$ cat src/rtl/adc_pkg.sv
// adc_pkg: shared widths, channel count, threshold defaults and level state type for the ADC filter
package adc_pkg;
    localparam int ADC_W  = 10;
    localparam int NUM_CH = 2;
    localparam logic [ADC_W-1:0] TH_HI_DEF = 10'd640;
    localparam logic [ADC_W-1:0] TH_LO_DEF = 10'd384;
    typedef enum logic [1:0] {WARMUP, LOW, HIGH} lvl_state_t;
endpackage

$ cat src/rtl/adc_ch_filter.sv
// adc_ch_filter: one channel's boxcar window, running sum, fill count and hysteresis detector
module adc_ch_filter
    import adc_pkg::*;
#(
    parameter int               AVG_LOG2 = 3,
    parameter logic [ADC_W-1:0] TH_HI    = TH_HI_DEF,
    parameter logic [ADC_W-1:0] TH_LO    = TH_LO_DEF
) (
    input  logic             clk,
    input  logic             rst,
    input  logic             clear,
    input  logic             take,
    input  logic             upd,
    input  logic [ADC_W-1:0] word,
    output logic [ADC_W-1:0] avg,
    output logic             level,
    output logic             rise,
    output logic             fall
);
    localparam int DEPTH = 1 << AVG_LOG2;
    localparam int SW    = ADC_W + AVG_LOG2;
    localparam logic [AVG_LOG2:0] FULL = (AVG_LOG2+1)'(DEPTH);

    logic [SW-1:0]       sum;
    logic [ADC_W-1:0]    win [DEPTH];
    logic [AVG_LOG2-1:0] ptr;
    logic [AVG_LOG2:0]   fill;
    lvl_state_t          state, nxt;
    logic [ADC_W-1:0]    avg_n;
    logic                rise_n, fall_n, flush;

    assign flush = !rst || clear;
    assign level = state == HIGH;

    // The oldest sample leaves the sum as the new one overwrites its slot
    always_ff @(posedge clk) begin
        if (flush) begin
            sum  <= '0;
            ptr  <= '0;
            fill <= '0;
            for (int i = 0; i < DEPTH; i++) win[i] <= '0;
        end else if (take) begin
            sum      <= sum + SW'(word) - SW'(win[ptr]);
            win[ptr] <= word;
            ptr      <= ptr + 1'b1;
            fill     <= (fill == FULL) ? fill : fill + 1'b1;
        end
    end

    always_comb begin
        avg_n  = ADC_W'(sum >> AVG_LOG2);
        nxt    = state;
        rise_n = 1'b0;
        fall_n = 1'b0;
        unique case (state)
            WARMUP: if (fill == FULL) nxt = (avg_n >= TH_HI) ? HIGH : LOW;
            LOW:    if (avg_n >= TH_HI) begin
                        nxt    = HIGH;
                        rise_n = 1'b1;
                    end
            HIGH:   if (avg_n <= TH_LO) begin
                        nxt    = LOW;
                        fall_n = 1'b1;
                    end
            default: nxt = WARMUP;
        endcase
    end

    always_ff @(posedge clk) begin
        if (flush) begin
            state <= WARMUP;
            avg   <= '0;
            rise  <= 1'b0;
            fall  <= 1'b0;
        end else if (upd) begin
            state <= nxt;
            avg   <= avg_n;
            rise  <= rise_n;
            fall  <= fall_n;
        end else begin
            rise  <= 1'b0;
            fall  <= 1'b0;
        end
    end
endmodule

$ cat src/rtl/adc_sample_filter.sv
// adc_sample_filter: two-channel moving-average and hysteresis filter for MCP3008 sample pairs
module adc_sample_filter
    import adc_pkg::*;
#(
    parameter int               AVG_LOG2 = 3,
    parameter logic [ADC_W-1:0] TH_HI    = TH_HI_DEF,
    parameter logic [ADC_W-1:0] TH_LO    = TH_LO_DEF
) (
    input  logic             clk,
    input  logic             rst,
    input  logic             clear,
    input  logic [ADC_W-1:0] ch0_word,
    input  logic [ADC_W-1:0] ch1_word,
    input  logic             valid,
    output logic [ADC_W-1:0] ch0_avg,
    output logic [ADC_W-1:0] ch1_avg,
    output logic             avg_valid,
    output logic             ch0_level,
    output logic             ch1_level,
    output logic             ch0_rise,
    output logic             ch0_fall,
    output logic             ch1_rise,
    output logic             ch1_fall
);
    logic pend;

    // pend marks a sample whose sum is updated and whose average lands next cycle
    always_ff @(posedge clk) begin
        if (!rst || clear) begin
            pend      <= 1'b0;
            avg_valid <= 1'b0;
        end else begin
            pend      <= valid;
            avg_valid <= pend;
        end
    end

    adc_ch_filter #(.AVG_LOG2(AVG_LOG2), .TH_HI(TH_HI), .TH_LO(TH_LO)) u_ch0 (
        .clk(clk), .rst(rst), .clear(clear), .take(valid), .upd(pend), .word(ch0_word),
        .avg(ch0_avg), .level(ch0_level), .rise(ch0_rise), .fall(ch0_fall)
    );

    adc_ch_filter #(.AVG_LOG2(AVG_LOG2), .TH_HI(TH_HI), .TH_LO(TH_LO)) u_ch1 (
        .clk(clk), .rst(rst), .clear(clear), .take(valid), .upd(pend), .word(ch1_word),
        .avg(ch1_avg), .level(ch1_level), .rise(ch1_rise), .fall(ch1_fall)
    );
endmodule

$ cat config.mk
export PLATFORM = asap7
export DESIGN_NAME = adc_sample_filter
export DESIGN_NICKNAME = d
export VERILOG_FILES = /design/src/rtl/adc_pkg.sv /design/src/rtl/adc_ch_filter.sv /design/src/rtl/adc_sample_filter.sv
export SDC_FILE = /design/constraint.sdc
export NUM_CORES = 1
export LEC_CHECK = 0
export BUFFER_PORTS_ARGS = -buffer_cell BUFx2_ASAP7_75t_R
export CAP_MARGIN = 20
export CORE_MARGIN = 1.2
export CORE_UTILIZATION = 50
export CORNER = BC
export DETAILED_ROUTE_END_ITERATION = 6
export PLACE_DENSITY = 0.76
export SLEW_MARGIN = 20
export SYNTH_ARGS = -nofsm -noshare
export SYNTH_HDL_FRONTEND = slang
export SYNTH_SLANG_ARGS = --single-unit
$ cat constraint.sdc
# times in ps, capacitances in fF
create_clock -name clk -period 580 [get_ports clk]
set_input_delay 0 -clock clk [delete_from_list [all_inputs] [get_ports clk]]
set_output_delay 0 -clock clk [all_outputs]
set_load 2 [all_outputs]
# Word level (Yosys, flattened, before mapping)
# Memories as Yosys holds them, arrays and structs flattened. A register that Yosys moved wholly into a read port is not among the register bits.
# Index checks and enable logic that the tools add are counted.
# totals
input_bits	24
mem_count	2
mem_bits_rw	160
elab_cells	92
regBits	70
output_inout_bits	27
# classes
addsub	8
n_eq_ne	12
bitwise_logic	7
reduce_logical	14
n_lt_le_gt_ge	4
n_mux	29
# mem_list
name	depth	width	read_ports	rd_clocked_by_memory_dff	write_ports	line	source
u_ch0.win	8	10	1	1	8	adc_ch_filter.sv:25	logic [ADC_W-1:0] win [DEPTH];
u_ch1.win	8	10	1	1	8	adc_ch_filter.sv:25	
# ops
operator	count
13-bit by 10-bit adder with 13-bit output	2
13-bit by 10-bit subtractor with 13-bit output	2
10-bit >= comparator, second input constant	2
10-bit by 9-bit less-or-equal comparator with 1-bit output, second input constant	2
10-bit 2-to-1 mux	2
10-bit OR reduction	2
3-bit 2-to-1 mux	6
2-bit 2-to-1 mux	8
2-bit by 1-bit != test with 1-bit output, second input constant	6
2-bit case mux with 3 select lines	2
3-bit OR reduction	4
1-bit 2-to-1 mux	11
4-bit by 1-bit adder with 4-bit output, second input constant	2
4-bit equality test, second input constant	2
4-bit AND reduction	2
1-bit inverter	7
3-bit by 1-bit adder with 3-bit output, second input constant	2
2-bit by 1-bit equality test with 1-bit output, second input constant	2
2-bit equality test, second input constant	2
2-bit zero test	2
2-bit AND reduction	2
1-bit zero test	1
1-bit logical OR	1

# Depth between registers and ports, before layout
# Gate-level depths: netlist (run 1).
# logic_depth
ltp_word	6
mapped_depth	18

# Hierarchy
# From an unflattened synthesis (run 1), not the netlist that was laid out.
# hier_totals
hier_cells	1533
hier_area_um2	181.419
# by_module_without_submodules
module	area_each_um2	instances	seq_area_each_um2	cells_per_inst
adc_ch_filter (u_ch1)	90.206	1	34.117	763
adc_ch_filter (u_ch0)	90.032	1	34.117	763
adc_sample_filter	1.181	1	0.583	7

# Least setup slack after synthesis (run 1)
# Ideal clock, no wire load.
# synth_timing
path_kind	reg-to-reg
start	register (tool-made name)
end	register u_ch0.sum[12]
path_stages_with_launch	18
slack_ps	154.1
t_arrival_ps	410.9
path_cell_list	DFFHQNx1 > BUFx2 > BUFx2 > NAND2x1 > OA211x2 > AO21x1 > OA21x2 > FAx1 > INVx1 > FAx1 > AO21x1 > AO21x1 > AO31x2 > AO32x1 > NAND2x1 > AO21x1 > XNOR2x2 > AND2x2
# synth_lines
element	line	source
end signal: assignment	adc_ch_filter.sv:43	sum <= sum + SW'(word) - SW'(win[ptr]);
end: declaration	adc_ch_filter.sv:24	logic [SW-1:0] sum;

==> results.txt, run 1 <==
The number of instances on the worst hold path came out at 6. The die width is 21.49 um. The min-delay analysis places its worst path in the category in2reg.

The flow ran to the end, and the final reports show no timing, DRC or antenna violations. The setup path with the least slack is of type reg2reg. For this design the top-level I/O count stands at 51. The share of the yosys chip area belonging to registers is 0.3776. The clock slew seen by the registers of the worst setup and hold paths is 13 ps. The share of final-layout standard cells stronger than drive strength 1 came out at 0.2916. The worst setup path is captured at a flip-flop. The clock root buffer master is BUFx4_ASAP7_75t_R.

The via count came out at 13,130. The post-placement worst setup slack is 121.6 ps. The largest clock skew in the final design came out at 5.406 ps.

The cell count after placement is 1,611. In this run the power density over the cells is 7327 nW/um2. Dividing the detail-routed via count by the number of cells gives 7.395. The total setup buffers inserted after CTS came out at 0.

Counting stages on the worst path, the most repeated cell is AO21x1_ASAP7_75t_R. The number of buffer cells added on primary ports came out at 50. The number of setup violations in the final report came out at 0.

The residual overflow from global routing is 0. After synthesis, the cell types taking the most area are DFFHQNx1_ASAP7_75t_R (38%), AO21x1_ASAP7_75t_R (8.7%), OA211x2_ASAP7_75t_R (7.9%), NAND2x1_ASAP7_75t_R (7.2%), OR3x1_ASAP7_75t_R (6.5%). The wire length of the first global-routing pass is 5772 um. Counting instances in the post-synthesis netlist gives the leading cell types as INVx1_ASAP7_75t_R (265), DFFHQNx1_ASAP7_75t_R (236), AO21x1_ASAP7_75t_R (181). The relative slew slack is 0.2281. Across every metal layer, demand over resource in global routing totals 0.09312.

The length in cells of the worst reg-to-reg path came out at 15. Synthesis instantiated 36 different standard cells from the library. Setup repair after global routing left no endpoint under its margin. The clock latency of the later-clocked register in the worst-skew pair came out at 75 ps. Of the total synthesized cell area, the portion taken by XOR and XNOR cells is 0.03272. The max-cap check violation count is 0. The sink count of the clock tree is 236. Synthesis produced a netlist whose cell count is 1,530. The worst hold path begins at ch1_word[6].

The static leakage power is 134.6 nW. The routed wire length per instance came out at 2.055 um. STA classifies the critical path startpoint as a flip-flop.

The worst hold path terminates at u_ch1.win[1][6]. The share of the clock period used by the worst path after layout is 0.7942. After synthesis, the largest family of logic cells by area is simple AND/OR/NAND/NOR gates.

The internal reg-to-reg setup slack is 119 ps. The post-synthesis average cell area is 0.1191 um2. Compared with the post-synthesis result, the final layout area differs by 8.167%. The remaining antenna violation count after routing is 0. After synthesis, the share of flip-flops with an asynchronous set or reset is 0. The number of detailed-route iterations in the first pass came out at 4.

The area share of the largest cell type after synthesis is 0.3776. The minimum setup slack in the final design is 119.4 ps. The routed design uses 435 um of M4 wire. Wires add up to 3650 um.

The share of synthesized cell area in and, or, nand and nor gates is 0.2228. The floorplan has 70 rows. The final layout net count is 1,666. The repair_antennas step left the layout with diodes totalling 0.

In this run the number of H-tree levels came out at 1. The critical path goes through BUFx3 -> OA211x2 -> AO21x1 -> OA21x2 -> FAx1 -> INVx1 -> FAx1 -> AO21x1 -> AO21x1 -> AO31x2 -> AO32x1 -> NAND2x1 -> AO21x1 -> XNOR2x2 -> AND2x2. The number of synthesis warnings came out at 1. The max-slew violation count is 0. The via count of the first global-routing pass is 11,690. The most used flip-flop cell after synthesis is DFFHQNx1_ASAP7_75t_R. For this design, the slowest cell found on the critical path is FAx1_ASAP7_75t_R.

The number of nets in the synthesized netlist is 1,574. VDD sags by at most 0.001912 V. The biggest area contributor in the post-synthesis netlist is DFFHQNx1_ASAP7_75t_R.

After legalization and detailed placement, the total HPWL measured 2297 um. The buffer levels on the longest clock path is 3. The netlist area before placement came out at 182.3 um2. The area enclosed by the die boundary is 461.9 um2.

The highest attainable clock frequency is 2171 MHz. The routed length on M2 came out at 1461 um. The congestion estimate from routability-driven global placement came to 0.5529.

The TritonCTS buffer count came out at 27. The fraction of the mapped netlist area in compound gates came out at 0.2219. TritonCTS built the clock tree.

The largest net degree at the start of global routing is 73. The flop and latch count out of synthesis is 236. The clock period minus final worst setup slack is 460.6 ps. The endpoint identified for the worst register-to-register timing path is u_ch0.sum[12]. The critical path arrival came out at 526 ps.

Of the total synthesized cell area, the portion taken by full adders, half adders and majority gates is 0.03248. The number of remaining DRC errors is 0. The data required time of the worst path came out at 645 ps. On the worst path, the slowest cell contributes a delay of 61 ps. The final-layout setup total negative slack is 0 ps. The number of endpoints with negative hold slack in the final report is 0. The count of fill cells added during filler insertion came out at 1,876. The routed design uses 1690 um of M3 wire.

By instance count, the leading cell after synthesis is INVx1_ASAP7_75t_R. The initial utilization of the core area, before any placement, comes to 0.5073. The area of the core region came out at 359.3 um2. The detailed router finished its first iteration with 386 violations. The slew at the pin with the worst max-slew slack came out at 247.0 ps. The critical-path maximum fanout came out at 47. The vertical extent of the die is 21.49 um.

The number of standard cells in the layout, taps in and fillers out is 1,776.
[cell usage in the layout, fill, tap and decap left out, drive strengths merged, types with 6 or more instances in the layout]
cell type / n
INV: 268
DFFHQN: 236
BUF: 220
AO21: 182
NAND2: 149
OR3: 136
OA211: 124
AND3: 82
AND2: 37
XOR2: 27
AND4: 24
OA21: 23
AO22: 20
FA: 20
MAJ: 14
XNOR2: 10
OR4: 10
AOI21: 9
OR2: 8
OAI21: 8
NOR2: 6
[metal layers]
layer | global-route usage | up-vias | part of all wire
M1 | - | 5224 | -
M2 | 0.2391 | 7025 | 0.40
M3 | 0.1811 | 822 | 0.46
M4 | 0.01882 | 63 | 0.12
M5 | 0.01441 | 0 | 0.017
M6 | 0 | 0 | 0
M7 | 0 | - | 0
[worst max-delay path, delay by kind of cell, from the launching register on]
family / cells / cell delay, ps
AO/OA/AOI/OAI: 8 / 190
adder cells (fa/ha/maj): 2 / 81
buffers and inverters: 2 / 48
flip-flops: 1 / 46
AND/OR/NAND/NOR: 2 / 31
XOR/XNOR: 1 / 21
[registers in the layout, indices dropped and copies added (netlist names), 2 cells and up, named ones only]
name,cells
u_ch0.fill,4
u_ch1.state,2
u_ch1.ptr,3
u_ch0.avg,10
u_ch0.win,80
u_ch0.sum,13
u_ch1.avg,10
u_ch0.state,2
u_ch0.ptr,3
u_ch1.sum,13
u_ch1.fill,4
u_ch1.win,80
[through the flow]
step / total power, mW / area [um2] / hold WS, ps / utilization
finish: 1.445 / 197.2 / 1.278 / 0.5488
global route: 1.482 / 197.2 / 0.5368 / 0.5488
CTS: 1.447 / 197.2 / 0.02674 / 0.5488
detailed placement: 0.9749 / 181.9 / 26.33 / 0.5064
global placement: 0.9711 / 181.9 / 26.04 / 0.5064
floorplan: 0.9508 / 182.3 / 15.05 / -
[final cells by class]
class                      instances  area, um2  share of cell area
timing repair buffer             179      13.21             0.06700
clock inverter                     2     0.3937            0.001997
inverter                         267      11.71             0.05938
tap                              140      4.082             0.02071
clock buffer                      41      5.934             0.03010
sequential                       236      68.83              0.3491
multi-input combinational        911      92.99              0.4717
[what timing repair did]
action,CTS,global route
hold buffers,122,0
hold endpoints to repair,186,0
resized for setup,0,0
[worst max path at each step]
stage | startpoint | end | slack (ps) | cells after the start
global placement | flip-flop | u_ch1.sum[11] | 129 | 14
detailed placement | flip-flop | u_ch1.sum[11] | 122 | 14
finish | flip-flop | u_ch0.sum[12] | 119 | 15
global route | flip-flop | u_ch1.sum[11] | 102 | 14
CTS | flip-flop | u_ch1.sum[11] | 121 | 14
floorplan | flip-flop | u_ch0.sum[12] | 154 | 17
[cells by family after synthesis]
group | after synthesis
buffers and inverters | 383
AO/OA/AOI/OAI | 384
AND/OR/NAND/NOR | 456
XOR/XNOR | 37
flip-flops | 236
adder cells (fa/ha/maj) | 34
[where the power goes]
group	internal [mW]	leakage (nW)	switching, mW	total, mW
Combinational	0.169	90.6	0.153	0.322
Clock	0.255	5.09	0.217	0.472
Sequential	0.632	38.9	0.0186	0.650
Total	1.06	135	0.388	1.44
Power figures use the tool's default switching activity.
==> run 2, diff against run 1 <==
--- a/config.mk
+++ b/config.mk
@@ -11,7 +11,7 @@
 export CORE_UTILIZATION = 50
 export CORNER = BC
 export DETAILED_ROUTE_END_ITERATION = 6
-export PLACE_DENSITY = 0.76
+export PLACE_DENSITY = 0.78
 export SLEW_MARGIN = 20
 export SYNTH_ARGS = -nofsm -noshare
 export SYNTH_HDL_FRONTEND = slang
==> constraint.sdc (replaced) <==
# times in ps, capacitances in fF
create_clock -name clk -period 393 [get_ports clk]
set_input_delay 0 -clock clk [delete_from_list [all_inputs] [get_ports clk]]
set_output_delay 0 -clock clk [all_outputs]
set_load 2 [all_outputs]
==> results.txt, run 2 (synthesized netlist as in run 1, its figures left out) <==
The run finished with clean final reports. The total wirelength of the detailed-routed design came out at 3763 um (+3.1%). The clock slew seen by the registers of the worst setup and hold paths is 13 ps (about the same). The minimum setup slack in the final design is 10.39 ps (-109.0 ps). The path class of the lowest-slack min-delay path is in2reg. The remaining antenna violation count after routing was 0 (unchanged).

The max-cap check violation count is 0 (unchanged). The growth of design area from synthesis to finish came out at 12.36%. The DRC violation total after the first TritonRoute iteration came to 380 (-1.6%). The area of the core region is 359.3 um2 (unchanged).

The number of detailed-route iterations in the first pass is 4 (unchanged). The switching power summed over all nets came out at 598.2 uW (+54%). The via count is 13,480 (+2.7%). TritonCTS built the clock tree. The number of buffer cells added on primary ports is 50 (unchanged). The tree is rooted in a BUFx4_ASAP7_75t_R.

The floorplan row count is 70 (unchanged). The share of total power consumed by net switching is 0.2643 (-0.004302). STA classifies the critical path startpoint as a flip-flop. The clock share of power was 0.345 (+0.018). The area taken by multi-input logic gates is 93.06 um2 (about the same). The post-placement worst setup slack is -15.98 ps (-137.6 ps). The number of remaining DRC errors came out at 0 (unchanged). The die width came out at 21.49 um (unchanged). The global placer's final weighted congestion came out at 0.5661 (+2.4%).

The total inserted antenna cells is 0 (unchanged). The overall power after layout came to 2.263 mW (+57%). The relative slew slack was 0.5645 (+0.3365). The via count of the first global-routing pass is 12,190 (+4.3%). The number of setup violations in the final report is 0 (unchanged).

The post-detailed-route via-to-cell ratio was 7.277 (-1.6%). The buffer levels on the longest clock path came out at 3 (unchanged). Setup repair after global routing could not meet its margin everywhere. The final layout net count came out at 1,736 (+4.2%). The highest attainable clock frequency was 2614 MHz (+20%).

The data required time of the worst path came to 461 ps (-184 ps). The clock latency of the later-clocked register in the worst-skew pair came out at 77 ps (+2 ps). The TritonCTS buffer count came out at 27 (unchanged). The critical path is of the reg2reg type. The largest net degree at the start of global routing is 47 (-36%). The residual overflow from global routing came out at 0 (unchanged).

The most common library cell in the layout ignoring fill and taps is INVx1_ASAP7_75t_R. The maximum vdd ir drop came out at 0.004553 V (+140%). The critical-path maximum fanout came to 23 (-51%). The clock period minus final worst setup slack is 382.6 ps (-78.02 ps). The vertical extent of the die came out at 21.49 um (unchanged). The slew at the pin with the worst max-slew slack came out at 139.4 ps (-107.7 ps). The critical path arrival was 451 ps (-75 ps).

The max-slew violation count is 0 (unchanged). The routed wire length per instance came out at 2.031 um (-1.2%). The overall global routing resource usage was 0.09619 (+0.003063). The share of the clock period used by the worst path after layout came out at 0.9736 (+0.1794).

The share of final-layout standard cells stronger than drive strength 1 is 0.3281 (+0.03651). The count of fill cells added during filler insertion is 1,806 (-3.7%). The initial core utilization came out at 0.5073 (unchanged).

In the final layout, the registers with the most flip-flops are u_ch0.win x80, u_ch1.win x80. STA classifies the critical path endpoint as a flip-flop. The sequential power share came out at 0.423 (-0.027). The top-level I/O count came out at 51 (unchanged). Leaving out fill and tap cells, the most frequent cells in the layout are INVx1_ASAP7_75t_R (264), DFFHQNx1_ASAP7_75t_R (233), BUFx2_ASAP7_75t_R (188). The sink count of the clock tree came to 236 (unchanged). The static leakage power came out at 143.0 nW (+6.3%). The number of H-tree levels is 1 (unchanged). The wire length of the first global-routing pass was 5916 um (+2.5%).

The power per cell area is 11,050 nW/um2 (+51%). The area enclosed by the die boundary is 461.9 um2 (unchanged). The total internal power is 1.665 mW (+58%). The placed wire-length estimate after detailed placement came out at 2409 um (+4.9%). The number of endpoints with negative hold slack in the final report is 0 (unchanged). The relative contribution of combinational cells to total power is 0.232 (+0.009).

The largest clock skew in the final design was 6.612 ps (+1.206 ps). The area occupied by registers came to 68.86 um2 (about the same).
## run 2: changes by cell type in the layout (fill, tap and decap cells not counted), moves of 4 or more
cell,delta
AO21x1_ASAP7_75t_R,-5
AO21x2_ASAP7_75t_R,+5
BUFx2_ASAP7_75t_R,+6
BUFx3_ASAP7_75t_R,+56
BUFx4f_ASAP7_75t_R,+7
BUFx6f_ASAP7_75t_R,+4
## run 2: final timing paths
check / start / endpoint / slack [ps] / cells past startpoint
setup reg to reg: flip-flop / u_ch1.sum[12] / 10 / 16
hold / removal: ch0_word[4] / u_ch0.win[7][4] / 3 / 6
hold reg to reg: u_ch1.state[1] / u_ch1.rise / 43 / 1
setup / recovery: flip-flop / u_ch1.sum[12] / 10 / 16
## run 2: power by group through the flow
stage                     Sequential [mW]  Combinational, mW  Clock [mW]
final                               0.957              0.525       0.781
after global routing                0.957              0.547       0.815
after CTS                           0.958              0.510       0.786
after detailed placement            0.986              0.468           0
after global placement              0.986              0.464           0
after floorplan                     0.980              0.428           0
## run 2: timing repair
item	in CTS	in global routing
gates cloned	0	1
pin swaps	8	9
hold buffers	129	0
hold endpoints to repair	187	0
resized for setup	0	4
setup buffers	14	16
endpoints found under the setup margin	6	7
## run 2: per-layer routing
| layer | up-vias | wire length (um) | track usage |
|---|---|---|---|
| M7 | - | 0 | 0 |
| M6 | 0 | 0 | 0 |
| M5 | 0 | 77 | 0.01799 |
| M4 | 70 | 476 | 0.02345 |
| M3 | 802 | 1765 | 0.1908 |
| M2 | 7241 | 1444 | 0.2359 |
| M1 | 5371 | - | - |
## run 2: worst max-delay path: stages (launching register included)
cell and delay (ps):
DFFHQNx2_ASAP7_75t_R 45, BUFx6f_ASAP7_75t_R 18, BUFx12f_ASAP7_75t_R 16, NAND2x1_ASAP7_75t_R 7, OA211x2_ASAP7_75t_R 27, OR3x1_ASAP7_75t_R 20
AND2x2_ASAP7_75t_R 17, FAx1_ASAP7_75t_R 45, BUFx3_ASAP7_75t_R 21, AO221x1_ASAP7_75t_R 23, AO21x2_ASAP7_75t_R 22, AO31x2_ASAP7_75t_R 15
AO32x1_ASAP7_75t_R 25, AND3x1_ASAP7_75t_R 13, AO21x1_ASAP7_75t_R 16, XNOR2x2_ASAP7_75t_R 20, AND2x2_ASAP7_75t_R 14
## run 2: metrics by stage
step | instance area, um2 | setup TNS [ps] | hold slack [ps] | utilization | cells
after floorplan | 183.4 | -24.82 | 15.05 | - | 1530
after global placement | 185.1 | -21.26 | 26.08 | 0.5153 | 1643
after detailed placement | 185.1 | -40.77 | 26.93 | 0.5153 | 1643
after CTS | 203.0 | 0 | 0.2183 | 0.5651 | 1836
after global routing | 204.8 | -1.976 | 0.6254 | 0.5700 | 1853
final | 204.8 | 0 | 3.493 | 0.5700 | 1853
## run 2: cell type report
class                           instances  area share
Tap cell                              140     0.01993
Clock inverter                          2   0.0009255
Multi-Input combinational cell        911      0.4544
Sequential cell                       236      0.3363
Timing Repair Buffer                  249     0.09668
Inverter                              267     0.05724
Clock buffer                           48     0.03453
